===== src/rtl/hazard_pkg.sv =====
// rtl/hazard_pkg.sv - shared types and sizes for the decode hazard controller
package hazard_pkg;

  localparam int NUM_STAGES = 3;
  localparam int REG_W      = 3;
  localparam int NUM_REGS   = 1 << REG_W;

  typedef enum logic [1:0] {
    ST_RUN    = 2'd0,
    ST_DRAIN  = 2'd1,
    ST_HALTED = 2'd2
  } state_t;

  typedef struct packed {
    logic             valid;
    logic             wr_en;
    logic [REG_W-1:0] wr_num;
  } entry_t;

  function automatic logic writes_reg(input entry_t e, input logic [REG_W-1:0] r);
    return e.valid & e.wr_en & (e.wr_num == r);
  endfunction

endpackage


===== src/rtl/inflight_tracker.sv =====
// rtl/inflight_tracker.sv - EX/MEM/WB shift register of in-flight writes with match and mask
module inflight_tracker
  import hazard_pkg::*;
(
  input  logic                clk,
  input  logic                rst,
  input  logic                issue,
  input  logic                wr_en,
  input  logic [REG_W-1:0]    wr_num,
  input  logic [REG_W-1:0]    r1_sel,
  input  logic [REG_W-1:0]    r2_sel,
  output logic                r1_match,
  output logic                r2_match,
  output logic [NUM_REGS-1:0] pending_mask,
  output logic                empty
);

  // index 0 = EX, 1 = MEM, 2 = WB; WB still counts since the regfile has no bypass
  entry_t stage_q [NUM_STAGES];

  always_ff @(posedge clk) begin
    if (rst) begin
      for (int i = 0; i < NUM_STAGES; i++) begin
        stage_q[i] <= '0;
      end
    end else begin
      stage_q[0] <= issue ? entry_t'{valid: 1'b1, wr_en: wr_en, wr_num: wr_num} : '0;
      for (int i = 1; i < NUM_STAGES; i++) begin
        stage_q[i] <= stage_q[i-1];
      end
    end
  end

  always_comb begin
    r1_match     = 1'b0;
    r2_match     = 1'b0;
    pending_mask = '0;
    empty        = 1'b1;
    for (int i = 0; i < NUM_STAGES; i++) begin
      r1_match = r1_match | writes_reg(stage_q[i], r1_sel);
      r2_match = r2_match | writes_reg(stage_q[i], r2_sel);
      if (stage_q[i].valid & stage_q[i].wr_en) begin
        pending_mask[stage_q[i].wr_num] = 1'b1;
      end
      if (stage_q[i].valid) begin
        empty = 1'b0;
      end
    end
  end

endmodule


===== src/rtl/hazard_ctrl.sv =====
// rtl/hazard_ctrl.sv - decode-stage RAW hazard stall, bubble and HALT drain control
module hazard_ctrl
  import hazard_pkg::*;
(
  input  logic                clk,
  input  logic                rst,
  input  logic                instr_valid,
  input  logic                r1_used,
  input  logic                r2_used,
  input  logic [REG_W-1:0]    r1_sel,
  input  logic [REG_W-1:0]    r2_sel,
  input  logic                wr_en,
  input  logic [REG_W-1:0]    wr_num,
  input  logic                halt_in,
  input  logic                flush,
  output logic                stall,
  output logic                bubble,
  output logic [NUM_REGS-1:0] pending_mask,
  output logic                halted,
  output logic [15:0]         stall_cycles
);

  state_t      state_q;
  logic [15:0] stall_cnt_q;
  logic        r1_match;
  logic        r2_match;
  logic        tracker_empty;
  logic        run;
  logic        hazard;
  logic        issue;
  logic        hazard_stall;

  inflight_tracker u_tracker (
    .clk          (clk),
    .rst          (rst),
    .issue        (issue),
    .wr_en        (wr_en),
    .wr_num       (wr_num),
    .r1_sel       (r1_sel),
    .r2_sel       (r2_sel),
    .r1_match     (r1_match),
    .r2_match     (r2_match),
    .pending_mask (pending_mask),
    .empty        (tracker_empty)
  );

  assign run          = (state_q == ST_RUN);
  assign hazard       = instr_valid & ((r1_used & r1_match) | (r2_used & r2_match));
  assign hazard_stall = run & hazard & ~flush;
  assign issue        = run & instr_valid & ~hazard & ~flush & ~halt_in;
  assign bubble       = ~issue;
  assign stall        = hazard_stall | (state_q == ST_DRAIN) | (state_q == ST_HALTED);
  assign halted       = (state_q == ST_HALTED);
  assign stall_cycles = stall_cnt_q;

  // HALT never issues, so DRAIN only waits for older instructions to retire
  always_ff @(posedge clk) begin
    if (rst) begin
      state_q     <= ST_RUN;
      stall_cnt_q <= '0;
    end else begin
      case (state_q)
        ST_RUN: begin
          if (instr_valid & halt_in & ~hazard & ~flush) begin
            state_q <= ST_DRAIN;
          end
        end
        ST_DRAIN: begin
          if (tracker_empty) begin
            state_q <= ST_HALTED;
          end
        end
        ST_HALTED: state_q <= ST_HALTED;
        default:   state_q <= ST_RUN;
      endcase
      if (hazard_stall && stall_cnt_q != 16'hFFFF) begin
        stall_cnt_q <= stall_cnt_q + 16'd1;
      end
    end
  end

endmodule


===== config.mk =====
export PLATFORM = ihp-sg13g2
export DESIGN_NAME = hazard_ctrl
export DESIGN_NICKNAME = d
export VERILOG_FILES = /design/src/rtl/hazard_pkg.sv /design/src/rtl/inflight_tracker.sv /design/src/rtl/hazard_ctrl.sv
export SDC_FILE = /design/constraint.sdc
export NUM_CORES = 1
export LEC_CHECK = 0
export ABC_AREA = 0
export BUFFER_PORTS_ARGS = -buffer_cell sg13g2_buf_2
export CAP_MARGIN = 20
export CORE_ASPECT_RATIO = 0.7
export CORE_UTILIZATION = 51
export DETAILED_ROUTE_END_ITERATION = 8
export PLACE_DENSITY = 0.78
export SETUP_SLACK_MARGIN = 0.1
export SKIP_CTS_REPAIR_TIMING = 1
export SLEW_MARGIN = 10
export SYNTH_ARGS = -nofsm -noshare
export SYNTH_HDL_FRONTEND = slang
export SYNTH_HIERARCHICAL = 1
export SYNTH_SLANG_ARGS = --single-unit

===== constraint.sdc =====
create_clock -name clk -period 1.6 [get_ports clk]
set_clock_uncertainty 0.15 [all_clocks]
set_input_delay 0.24 -clock clk [delete_from_list [all_inputs] [get_ports clk]]
set_output_delay 0.24 -clock clk [all_outputs]
set_load 0.05 [all_outputs]

-- After elaboration in Yosys (flattened, before gate mapping)
Memory sizes are Yosys's and may differ from the RTL's.
Cells that the tools add are included.
- RAM bits: 15
- logic and storage cells: 86
- register bits: 18
- output and inout bits: 27
- memories: 1
- input port bits: 17
- memory list (name ; words ; bits a word ; rd ports ; clocked after Yosys merged registers in ; write ports ; line ; RTL):
    u_tracker.stage_q ; 3 ; 5 ; 3 ; 0 ; 3 ; inflight_tracker.sv:19 ; entry_t stage_q [NUM_STAGES];
- order comparisons: 6
- bitwise gates (word level): 37
- equal/unequal tests: 11
- reduce and logical (&&, ||, !) cells: 6
- add/sub/neg operators: 1
- multiplexer cells: 22
- operator list (kind ; number):
    2-to-1 mux 8 bit ; 3
    AND 1 bit ; 21
    2-to-1 mux 5 bit ; 4
    == test 3 bit ; 6
    adder 16 x 1 -> 16 bit, second input constant ; 1
    inequality test 16 bit, second input constant ; 1
    bitwise OR 8 bit ; 2
    less-than comparator 3 x 4 -> 1 bit, second input constant ; 3
    bitwise OR 1 bit ; 10
    demux 1 bit (select 3 bit) ; 3
    >= comparator 3 x 1 -> 1 bit, second input constant ; 3
    2-to-1 mux 1 bit ; 9
    one-hot mux 2 bit (3 select lines) ; 1
    logical AND 1 bit ; 4
    2-to-1 mux 2 bit ; 2
    NOT 1 bit ; 4
    == test 2 x 1 -> 1 bit, second input constant ; 1
    == test 2 bit, second input constant ; 1
    zero test 2 bit ; 1
    inequality test 2 x 1 -> 1 bit, second input constant ; 1
    inequality test 2 bit, second input constant ; 1
    AND reduction 2 bit ; 1

-- Depth between registers and ports, before layout
Gate-level depths: netlist (run 1).
- word-level depth: 13
- depth in mapped cells: 9
- gate-level depth less buffers: 8

-- Cells and area by module
The synthesis (run 1) kept the hierarchy.
- modules (own cells, without submodules) (module ; cells an instance ; sequential area each (um^2) ; times used ; area an instance (um^2)):
    hazard_ctrl ; 144 ; 881.8 ; 1 ; 2064.7
    inflight_tracker ; 112 ; 734.8 ; 1 ; 1778.0

-- Worst setup path after synthesis (run 1)
Ideal clock, no wire load.
- path kind: register to output
- start: memory u_tracker/stage_q[0][11] (netlist bit)
- end: output port stall
- buffers on the path: 2
- data required time: 1.210 ns
- slack: -0.105 ns
- stages on the path, launching flop included: 9
- arrival time: 1.315 ns
- path through: dfrbpq_1 > buf_8 > xnor2_1 > nand4_1 > nand3_1 > a22oi_1 > nor4_2 > buf_1 > or3_1
- RTL lines (what ; line ; RTL):
    start, declared ; inflight_tracker.sv:19 ;
    end, declared ; hazard_ctrl.sv:16 ; output logic stall,

==> results.md, run 1 <==
- The run finished, with violations left.
- The checks that failed: negative setup slack.
- Entering global routing, the biggest net connects 9 pins.
- The number of DRC violations after detailed routing is 0.
- Clock tree synthesis selected as its root buffer the cell sg13g2_buf_4.
- In this run the critical register-to-register path is captured at stall_cycles[6]$_SDFFE_PP0P_.
- In this run the critical register-to-register path is launched from u_tracker/stage_q[0][7]$_SDFF_PP0_.
- The clock slew at the register clock pins of the worst setup and hold paths is 0.04 ns.
- The DRC violation total after the first TritonRoute iteration is 67.
- Setup repair after global routing could not meet its margin everywhere.
- The compound-gate portion of the synthesized area came to 0.0571.
- The worst reg-to-reg setup slack is 0 ns.
- The clock tree from TritonCTS is done.
- For this configuration, the core starts out at a cell density of 0.547.
- STA puts the critical path data arrival time at about 1.3 ns.
- The synthesized netlist occupies a cell area of between 3000 and 4000 um^2.
- The max-fanout violation count is 0.
- The count of mapped cells out of synthesis is 256.
- For this run, the register share of the synthesized area comes to 0.421.
- After floorplanning, the core was sized to cover between 7000 and 8000 um^2.
- Clock tree synthesis inserted a total of 9 buffers.
- The number of pins exceeding their max-slew limit in the final report came to 0.
- The summed negative setup slack over all endpoints is -0.157 ns.
- The first-pass iteration count of the detailed router is 4.
- The largest total area in the synthesized netlist belongs to sg13g2_dfrbpq_1.
- Of the total power, registers draw 0.684.
- In the final layout, the share of cells above drive strength 1 is 0.238.
- Routability-driven placement finished with a final weighted congestion of 0.507.
- Across the whole layout, storage elements account for about 1600 um^2.
- The largest family of logic cells by synthesized area is simple AND/OR/NAND/NOR gates.
- The overall track demand over capacity in global routing is 0.0747.
- The share of synthesized area in the top cell type comes to 0.421.
- The net count of the finished layout is a little under 400.
- The worst slew margin relative to its limit is 0.900.
- The hold path startpoint is halt_in.
- Fill cells in the final layout number 346.
- The unique cell type count in the Yosys netlist is 27.
- The layout overhead on the synthesized area is 31.0%.
- The multi-input combinational cell area is roughly 2100 um^2.
- Counting along the longest clock path gives a buffer depth of 2.
- For this run, the number of Yosys warnings is 5.
- The clock latency on the worst-skew pair is 0.23 ns.
- The most repeated cell in the gate-level netlist after synthesis is sg13g2_dfrbpq_1.
- The number of clock sinks is 33.
- Across the VDD grid, the largest voltage drop is 2.99 mV.
- The horizontal extent of the die is about 140 um.
- The net switching component of the power is roughly 270 uW.
- The full die area is approximately 15000 um^2.
- The commonest cells after synthesis are sg13g2_dfrbpq_1, sg13g2_nand3_1, sg13g2_nor2b_1.
- The flip-flop and latch count after synthesis is 33.
- The total number of vias is 2059.
- The wire length of the first global-routing pass is ~12000 um.
- The critical path is of the flop to output pin type.
- The combinational group share of total power is 0.054.
- The number of antenna violations at the first check in global routing is 0.
- The type of origin of the critical path is a flop.
- The analysis attributes to cell leakage a power of around 0.15 uW.
- The net switching share of the total power is 0.162.
- The proportion of synthesized area in mux cells is 0.0189.
- By area the synthesized netlist is led by sg13g2_dfrbpq_1, sg13g2_xnor2_1, sg13g2_nand3_1, sg13g2_nor2b_1, sg13g2_nand4_1.
- The class of the tightest hold or removal check is input port to flop.
- The data required time of the critical path is between 1 and 1.5 ns.
- The total grt overflow is 0.
- The first element of the critical path is u_tracker/stage_q[0][7]$_SDFF_PP0_.
- Of the total synthesized cell area, the portion taken by XOR and XNOR cells is 0.0680.
- From bottom edge to top edge, the die measures 108 um.
- The total routed wirelength is between 7000 and 8000 um.
- The post-synthesis simple-gate area fraction is 0.385.
- The count of nets left with antenna violations once routing finished came out at 0.
- The number of global-route vias before repair is about 2200.
- The endpoint with the worst hold slack is state_q[0]$_SDFFE_PP0P_.
- The most used flip-flop cell after synthesis is sg13g2_dfrbpq_1.
- The internal power component is roughly 1400 uW.
- The endpoint kind of the worst setup timing path is an output pin.
- The maximum clock frequency is around 600 MHz.
- The H-tree level count is 3.
- The smallest clock period supported by the final layout is computed as between 1.5 and 2 ns.
- In this run the worst path has a maximum fanout of 3.
- After detailed routing, the average wire length per cell comes to 21.1 um.
- A synthesized cell averages 15.0 um^2.
- The post-layout worst setup margin is -0.0869 ns.
- Max-cap violations in this run came to 0.
- The ratio of routed vias to standard cells is 5.45.
- The power density relative to cell area is roughly 330 nW/um^2.
- The cell count of the worst reg-to-reg path is 9.
- The final setup violation count is 3.
- For this floorplan the total number of well-tap instances is 0.
- The worst hold path was traced through 3 stages.
- The clock network power share is 0.262.
- Dividing the final minimum period by the clock period gives 1.05.
- The boundary pin count is 44.
- The post-DP HPWL is 6110 um.
- The worst slack at placement is -0.0874 ns.
- The number of rows created at floorplan is 18.
- The final hold violation count is 0.
- The number of antenna repair diodes is 0.
- At the pin with the least slew margin, the transition time is 0.252 ns.
- In this run the tool buffered the top-level ports with 43 buffer cells.
-- through the flow --
stage / instances / util / hold WS, ns / total power, uW / instance area, um^2
6_report: 378 / 0.717 / 0.0593 / 1650 / 5030
2_1_floorplan: 287 / - / 0.125 / 1190 / 4090
4_1_cts: 361 / 0.672 / -0.00385 / 1650 / 4720
3_3_place_gp: 345 / 0.648 / 0.138 / 1210 / 4550
5_1_grt: 378 / 0.717 / 0.0480 / 1720 / 5030
3_5_place_dp: 345 / 0.648 / 0.143 / 1210 / 4550
-- routing by layer --
| layer | vias to the layer above | wire length [um] | global-route usage |
|---|---|---|---|
| Metal1 | 1130 | - | - |
| Metal2 | 882 | 4010 | 0.170 |
| Metal3 | 47 | 3820 | 0.133 |
| Metal4 | 0 | 154 | 0.000333 |
| Metal5 | - | 0 | 0 |
-- power by group through the flow --
| stage | logic [uW] | registers, uW | clock network [uW] |
|---|---|---|---|
| finish | 89.2 | 1130 | 433 |
| global route | 97.8 | 1130 | 492 |
| CTS | 74.3 | 1130 | 447 |
| detailed placement | 74.1 | 1140 | 0 |
| global placement | 73.1 | 1140 | 0 |
| floorplan | 46.4 | 1140 | 0 |
-- final cells by class --
type	count	share of cell area
repair buffers	83	0.163
flip-flops and latches	33	0.326
tie cells	33	0.0476
clock buffers	9	0.0259
clock inverters	7	0.00757
multi-input cells	200	0.416
inverters	13	0.0141
-- cells in the final DEF (no fill, tap or decap), types with 4 or more instances in the layout --
cell type,instances
sg13g2_buf_2,45
sg13g2_tiehi,33
sg13g2_buf_1,25
sg13g2_nand3_1,24
sg13g2_nor2b_1,20
sg13g2_inv_1,20
sg13g2_dfrbpq_1,20
sg13g2_xnor2_1,18
sg13g2_nor2_1,16
sg13g2_nand4_1,16
sg13g2_nor3_1,15
sg13g2_and2_1,15
sg13g2_nand2_1,14
sg13g2_buf_4,14
sg13g2_dfrbpq_2,13
sg13g2_o21ai_1,8
sg13g2_nand2b_1,7
sg13g2_a22oi_1,4
sg13g2_a221oi_1,4
sg13g2_nor3_2,4
sg13g2_mux2_1,4
sg13g2_dlygate4sd3_1,4
sg13g2_buf_8,4
sg13g2_nand3b_1,4
-- worst max path at each step --
| stage | to | cells after the start | slack [ns] |
|---|---|---|---|
| CTS | stall | 7 | -0.20 |
| global placement | stall_cycles[14]$_SDFFE_PP0P_ | 9 | 0.005 |
| global route | stall | 7 | -0.17 |
| finish | bubble | 8 | -0.09 |
| floorplan | stall | 7 | -0.01 |
| detailed placement | stall_cycles[14]$_SDFFE_PP0P_ | 9 | -0.09 |
-- worst max-delay path, stage by stage (launching register included) --
cell             delay, ns
sg13g2_dfrbpq_2       0.21
sg13g2_xnor2_1        0.11
sg13g2_nand4_1        0.06
sg13g2_nand3_1        0.09
sg13g2_a22oi_1        0.17
sg13g2_buf_2          0.14
sg13g2_nand2_2        0.06
sg13g2_or2_1          0.14
sg13g2_buf_8          0.09
-- state kept, by name, indices dropped and copies added, names as in the netlist --
name,count
state_q,2
stall_cycles,16
u_tracker/stage_q,15
-- kinds of logic after synthesis --
group / Yosys count
DFF: 33
buffers and inverters: 21
and+or+nand+nor: 157
other: 2
xor gates and xnor gates: 18
muxes: 4
AOI/OAI and AO/OA: 21
Power figures use the tool's default switching activity.
==> run 2: changes to the inputs <==
--- a/config.mk
+++ b/config.mk
@@ -8,10 +8,12 @@
 export ABC_AREA = 0
 export BUFFER_PORTS_ARGS = -buffer_cell sg13g2_buf_2
 export CAP_MARGIN = 20
+export CELL_PAD_IN_SITES_DETAIL_PLACEMENT = 0
+export CELL_PAD_IN_SITES_GLOBAL_PLACEMENT = 1
 export CORE_ASPECT_RATIO = 0.7
-export CORE_UTILIZATION = 51
+export CORE_UTILIZATION = 40
 export DETAILED_ROUTE_END_ITERATION = 8
-export PLACE_DENSITY = 0.78
+export PLACE_DENSITY = 0.83
 export SETUP_SLACK_MARGIN = 0.1
 export SKIP_CTS_REPAIR_TIMING = 1
 export SLEW_MARGIN = 10
==> results.md, run 2 (synthesis gave the netlist of run 1 again) <==
- The total grt overflow was 0 (unchanged).
- The cell count of the worst reg-to-reg path came to 11 (+2).
- The share of post-route cells with drive strength above 1 was 0.241 (+0.00337).
- Setup repair after global routing could not meet its margin everywhere.
- TritonCTS built the clock tree.
- The final cycle utilization of the critical path came to 1.06 (+0.00663).
- The fraction of the core area covered by cells at the end of the flow came to 0.551 (-0.166).
- The final hold violation count is 0 (unchanged).
- The worst hold path begins at halt_in.
- The worst slew margin relative to its limit was 0.872 (-0.0276).
- The number of pins exceeding their max-slew limit in the final report was 0 (unchanged).
- The number of flip-flops in the largest register is 16 (unchanged).
- The power density relative to cell area is 324 nW/um^2 (-1.1%).
- The measured slew at the worst slew-check pin is 0.321 ns (+0.0691 ns).
- The number of DRC violations after detailed routing is 0 (unchanged).
- The worst reg-to-reg setup slack was -0.08 ns (-0.08 ns).
- The placer's final routability congestion estimate is 0.488 (-3.8%).
- The endpoint kind of the worst setup timing path is an output pin.
- The tap cell count is 0 (unchanged).
- The reported leakage power is 0.284 uW (+88%).
- The first-pass iteration count of the detailed router is 4 (unchanged).
- The largest voltage drop on the vdd net is 3.92 mV (+31%).
- The DRC violation total after the first TritonRoute iteration was 121 (+81%).
- The clock latency on the worst-skew pair is 0.23 ns (about the same).
- In this run the critical register-to-register path is launched from u_tracker/stage_q[0][12]$_SDFF_PP0_.
- The arrival time of data at the critical path endpoint is 1.31 ns (about the same).
- The number of cells on the worst hold path is 3 (unchanged).
- The worst hold slack is 0.0809 ns (+0.0216 ns).
- The worst slack at placement is -0.133 ns (-0.0461 ns).
- The wire length of the first global-routing pass was 12900 um (+4.4%).
- The post-DP HPWL is 6450 um (+5.5%).
- The flow ran to the end, but the final reports show violations.
- The number of antenna violations at the first check in global routing is 0 (unchanged).
- The number of nets in the layout came to 393 (+0.77%).
- The TritonCTS buffer count is 9 (unchanged).
- The overall track demand over capacity in global routing is 0.0641 (-0.0106).
- The cell sitting at the root of the clock tree is a sg13g2_buf_4.
- The maximum number of pins on one net before global-route repair is 9 (unchanged).
- The number of global-route vias before repair was 2149 (-1.7%).
- The total routed wirelength is 8560 um (+7.2%).
- The initial core utilization is 0.415 (-0.132).
- The library cell used most frequently in the layout, excluding fill and tap cells, is sg13g2_buf_2.
- The worst register-to-register path ends at stall_cycles[14]$_SDFFE_PP0P_.
- The boundary pin count was 44 (unchanged).
- The total number of vias is 2147 (+4.3%).
- The final reports fail on negative setup slack.
- The ratio of routed vias to standard cells was 5.64 (+3.5%).
- The mean routed wirelength per cell is 22.5 um (+6.3%).
- The worst hold path terminates at state_q[0]$_SDFFE_PP0P_.
- The post-layout worst setup margin is -0.0975 ns (-0.0106 ns).
- The full die area is 17800 um^2 (+19%).
- The time the final worst path needs with I/O delays and setup is 1.70 ns (+0.0106 ns).
- The placeable core region came to 9260 um^2 (+32%).
- The maximum root-to-sink buffer count is 2 (unchanged).
- The clock slew at the register clock pins of the worst setup and hold paths is 0.04 ns (about the same).
- The critical-path maximum fanout is 4 (+1).
- The max-fanout violation count is 0 (unchanged).
- STA classifies the critical path startpoint as a flop.
- The post-detailed-route count of antenna-violating nets is 0 (unchanged).
- The data required time of the critical path is 1.21 ns (about the same).
- In the layout the commonest cells are sg13g2_buf_2, sg13g2_tiehi, sg13g2_buf_1.
- The quantity of I/O buffers inserted on ports came to 43 (unchanged).
- The number of clock sinks is 33 (unchanged).
- From synthesis to final layout, the design area changed by 32.8%.
- The number of max-capacitance violations reported is 0 (unchanged).
- The start-to-end type of the worst setup path is flop to output pin.
- The horizontal extent of the die is 152 um (+9.7%).
- The final setup violation count is 11 (+8).
- The number of antenna repair diodes is 0 (unchanged).
- The overall die height is 117 um (+8.7%).
- The class of the tightest hold or removal check is input port to flop.
- The maximum clock frequency is 589 MHz (-0.62%).
- The number of rows created at floorplan is 21 (+3).
- The H-tree level count is 3 (unchanged).
[run 2: changes by cell type in the layout (fill, tap and decap cells not counted), sizes merged]
| cell | previous run | this run |
|---|---|---|
| buf | 88 | 91 |
[run 2: how the worst max path moves through the flow]
| stage | cells past startpoint | slack, ns | endpoint | from |
|---|---|---|---|---|
| finish | 8 | -0.1 | stall | u_tracker/stage_q[0][12]$_SDFF_PP0_ |
| global route | 8 | -0.20 | stall | u_tracker/stage_q[0][2]$_SDFF_PP0_ |
| CTS | 7 | -0.22 | stall | u_tracker/stage_q[0][5]$_SDFF_PP0_ |
| detailed placement | 9 | -0.13 | stall_cycles[14]$_SDFFE_PP0P_ | r1_sel[0] |
| global placement | 9 | -0.06 | stall_cycles[14]$_SDFFE_PP0P_ | r1_sel[2] |
| floorplan | 7 | -0.01 | stall | r1_sel[0] |
[run 2: metrics by stage]
step	setup TNS, ns	instances	total power, uW	area [um^2]
2_1_floorplan	-0.0117	287	1190	4090
3_3_place_gp	-0.0825	347	1210	4560
3_5_place_dp	-0.844	347	1220	4560
4_1_cts	-0.696	363	1660	4720
5_1_grt	-2.01	381	1710	5100
6_report	-0.360	381	1650	5100
[run 2: report_power, final]
group          internal (uW)  switching (uW)
Combinational           40.9            49.7
Clock                    219             216
Sequential              1120            4.00
[run 2: worst max-delay path: stages, from the launching register on]
cell and delay (ns):
sg13g2_dfrbpq_2 0.23, sg13g2_xnor2_1 0.11, sg13g2_nand4_1 0.13, sg13g2_nand3_1 0.06, sg13g2_a22oi_1 0.12, sg13g2_buf_1 0.11
sg13g2_nor4_2 0.10, sg13g2_or3_2 0.15, sg13g2_buf_8 0.09
[run 2: routing by layer]
layer / wire, um / share of wire / GRT usage / vias to the layer above
Metal4: 258 / 0.030 / 0.00337 / 0
Metal2: 4250 / 0.50 / 0.142 / 948
Metal5: 0 / 0 / 0 / -
Metal3: 4050 / 0.47 / 0.114 / 62
Metal1: - / - / - / 1137
[run 2: cell type report]
class / instances / area [um^2]
multi-input cells: 200 / 2100
flip-flops and latches: 33 / 1640
tie cells: 33 / 240
fillers: 536 / 4150
repair buffers: 86 / 884
clock inverters: 7 / 38.1
clock buffers: 9 / 131
inverters: 13 / 70.8
==> run 3: changes to the inputs <==
--- a/config.mk
+++ b/config.mk
@@ -14,7 +14,6 @@
 export CORE_UTILIZATION = 40
 export DETAILED_ROUTE_END_ITERATION = 8
 export PLACE_DENSITY = 0.83
-export SETUP_SLACK_MARGIN = 0.1
 export SKIP_CTS_REPAIR_TIMING = 1
 export SLEW_MARGIN = 10
 export SYNTH_ARGS = -nofsm -noshare
==> results.md, run 3 (synthesis gave the netlist of run 1 again) <==
- In the layout the commonest cells are sg13g2_buf_2, sg13g2_tiehi, sg13g2_nand3_1.
- The design area is 4920 um^2 (-3.7%).
- The maximum root-to-sink buffer count was 2 (unchanged).
- The boundary pin count is 44 (unchanged).
- The TritonCTS buffer count is 9 (unchanged).
- The reported leakage power came to 0.288 uW (+1.6%).
- The total grt overflow is 0 (unchanged).
- The number of rows created at floorplan is 21 (unchanged).
- The number of placed cells counting well taps is 342 (-1.4%).
- Grouping stages by cell kind, the critical path spends the most delay in simple AND/OR/NAND/NOR gates.
- The share of post-route cells with drive strength above 1 is 0.210 (-0.0318).
- The post-layout worst setup margin is -0.0850 ns (+0.0125 ns).
- The layout overhead on the synthesized area is 27.9%.
- The final cycle utilization of the critical path is 1.05 (-0.00782).
- The total buffers and inverters traversed by the critical path was 2 (unchanged).
- The power consumption is 1640 uW (-0.72%).
- The CTS root buffer is sg13g2_buf_4.
- The number of global-route vias before repair is 2057 (-4.3%).
- The final reports fail on negative setup slack.
- The class of the tightest hold or removal check is input port to flop.
- The worst stage delay on the critical path is 0.21 ns (-0.02 ns).
- The wire length of the first global-routing pass is 12300 um (-5.0%).
- The Metal3 routed wirelength is 3840 um (-5.2%).
- The H-tree level count is 3 (unchanged).
- The routed wire length on Metal4 is 50 um (-81%).
- The ratio of routed vias to standard cells is 5.36 (-4.9%).
- The critical path goes through xnor2_1 -> nand4_1 -> nand3_1 -> a22oi_1 -> buf_2 -> nand2_2 -> or2_1 -> buf_8.
- The number of clock sinks came to 33 (unchanged).
- The number of DRC violations after detailed routing is 0 (unchanged).
- The clock latency on the worst-skew pair was 0.23 ns (about the same).
- The commonest non-fill, non-tap cell in the layout is sg13g2_buf_2.
- The number of antenna violations at the first check in global routing is 0 (unchanged).
- The maximum clock frequency is 593 MHz (+0.74%).
- The number of max-capacitance violations reported is 0 (unchanged).
- The number of nets in the layout is 384 (-2.3%).
- The tap cell count came to 0 (unchanged).
- The largest voltage drop on the vdd net is 3.86 mV (-1.5%).
- The post-detailed-route count of antenna-violating nets was 0 (unchanged).
- The placeable core region came to 9260 um^2 (unchanged).
- The overall die height is 117 um (unchanged).
- The quantity of I/O buffers inserted on ports is 43 (unchanged).
- TritonCTS built the clock tree.
- The run finished, with violations left.
- The wire length on Metal2 was 3900 um (-8.4%).
- The max-fanout violation count is 0 (unchanged).
- The count of placed standard cells in the final layout, fillers left out is 372 (-2.4%).
- The number of antenna repair diodes is 0 (unchanged).
- The mean routed wirelength per cell is 20.9 um (-6.8%).
- The initial core utilization is 0.415 (unchanged).
- The number of pins exceeding their max-slew limit in the final report was 0 (unchanged).
- The measured slew at the worst slew-check pin is 0.270 ns (-0.0512 ns).
- The power density relative to cell area was 334 nW/um^2 (+3.1%).
- The total routed wirelength was 7780 um (-9.0%).
- The post-DP HPWL was 6180 um (-4.1%).
- The number of flip-flops in the largest register came to 16 (unchanged).
- The first-pass iteration count of the detailed router is 4 (unchanged).
- The detailed router used layers up to and including Metal4.
- The DRC violation total after the first TritonRoute iteration was 55 (-55%).
- The cell with the largest stage delay on the worst path is sg13g2_dfrbpq_2.
- The time the final worst path needs with I/O delays and setup is 1.68 ns (-0.0125 ns).
- The worst slew margin relative to its limit is 0.892 (+0.0204).
- By startpoint and endpoint, the worst setup path is classified as flop to output pin.
- The endpoint kind of the worst setup timing path is an output pin.
- The critical-path maximum fanout came to 5 (+1).
- The full die area was 17800 um^2 (unchanged).
- The horizontal extent of the die is 152 um (unchanged).
- The total number of vias is 1994 (-7.1%).
- The final setup violation count is 2 (-9).
- The clock slew at the register clock pins of the worst setup and hold paths was 0.04 ns (about the same).
- The type of origin of the critical path is a flop.
- The maximum number of pins on one net before global-route repair was 9 (unchanged).
- The data required time of the critical path is 1.21 ns (about the same).
- The fraction of the core area covered by cells at the end of the flow was 0.531 (-0.0204).
- The arrival time of data at the critical path endpoint is 1.29 ns (-0.02 ns).
- The final hold violation count is 0 (unchanged).
- The overall track demand over capacity in global routing was 0.0608 (-0.00334).
- Setup repair after global routing could not meet its margin everywhere.
- The standard cell area after detailed placement is 4510 um^2 (-1.0%).
- The placer's final routability congestion estimate is 0.472 (-3.2%).
run 3: changes by cell type in the layout (fill, tap and decap cells not counted), moves of 3 or more:
| cell | change |
|---|---|
| sg13g2_buf_8 | -3 |
| sg13g2_buf_2 | +4 |
| sg13g2_buf_4 | -5 |
| sg13g2_buf_1 | -5 |
run 3: per-stage QoR:
| stage | hold slack (ns) | TNS, ns | setup slack (ns) |
|---|---|---|---|
| after global routing | 0.0397 | -0.590 | -0.176 |
| after global placement | 0.143 | -0.0497 | -0.0338 |
| after detailed placement | 0.145 | -0.246 | -0.0637 |
| final | 0.0526 | -0.147 | -0.0850 |
| after CTS | -0.00644 | -0.504 | -0.211 |
| after floorplan | 0.125 | -0.0117 | -0.0117 |
run 3: worst min-delay path, delay by kind of cell:
family	cells	cell delay (ns)
buffers and inverters	1	0.07
and+or+nand+nor	1	0.04
AOI/OAI and AO/OA	1	0.05
run 3: final cells by class:
type,instances,area [um^2]
inverter,13,70.8
timing repair buffer,77,740
clock inverter,7,38.1
tie,33,240
multi-input combinational,200,2060
clock buffer,9,131
fill,567,4340
sequential,33,1640
run 3: metal layers:
layer / vias up / GRT usage
Metal1: 1117 / -
Metal2: 868 / 0.135
Metal3: 9 / 0.110
Metal4: 0 / 0
Metal5: - / 0
run 3: worst paths after layout:
| kind | from | to | slack (ns) | cells after the start |
|---|---|---|---|---|
| worst max register to register | u_tracker/stage_q[0][6]$_SDFF_PP0_ | stall_cycles[14]$_SDFFE_PP0P_ | 0.01 | 9 |
| worst min register to register | u_tracker/stage_q[0][8]$_SDFF_PP0_ | u_tracker/stage_q[0][13]$_SDFF_PP0_ | 0.15 | 1 |
| worst min-delay path | halt_in | state_q[0]$_SDFFE_PP0P_ | 0.05 | 3 |
| worst max-delay path | u_tracker/stage_q[0][6]$_SDFF_PP0_ | bubble | -0.08 | 8 |
run 3: where the power goes:
part           switching [uW]  internal [uW]
sequential               4.26           1120
clock                     210            219
combinational            46.1           38.1
total                     261           1380
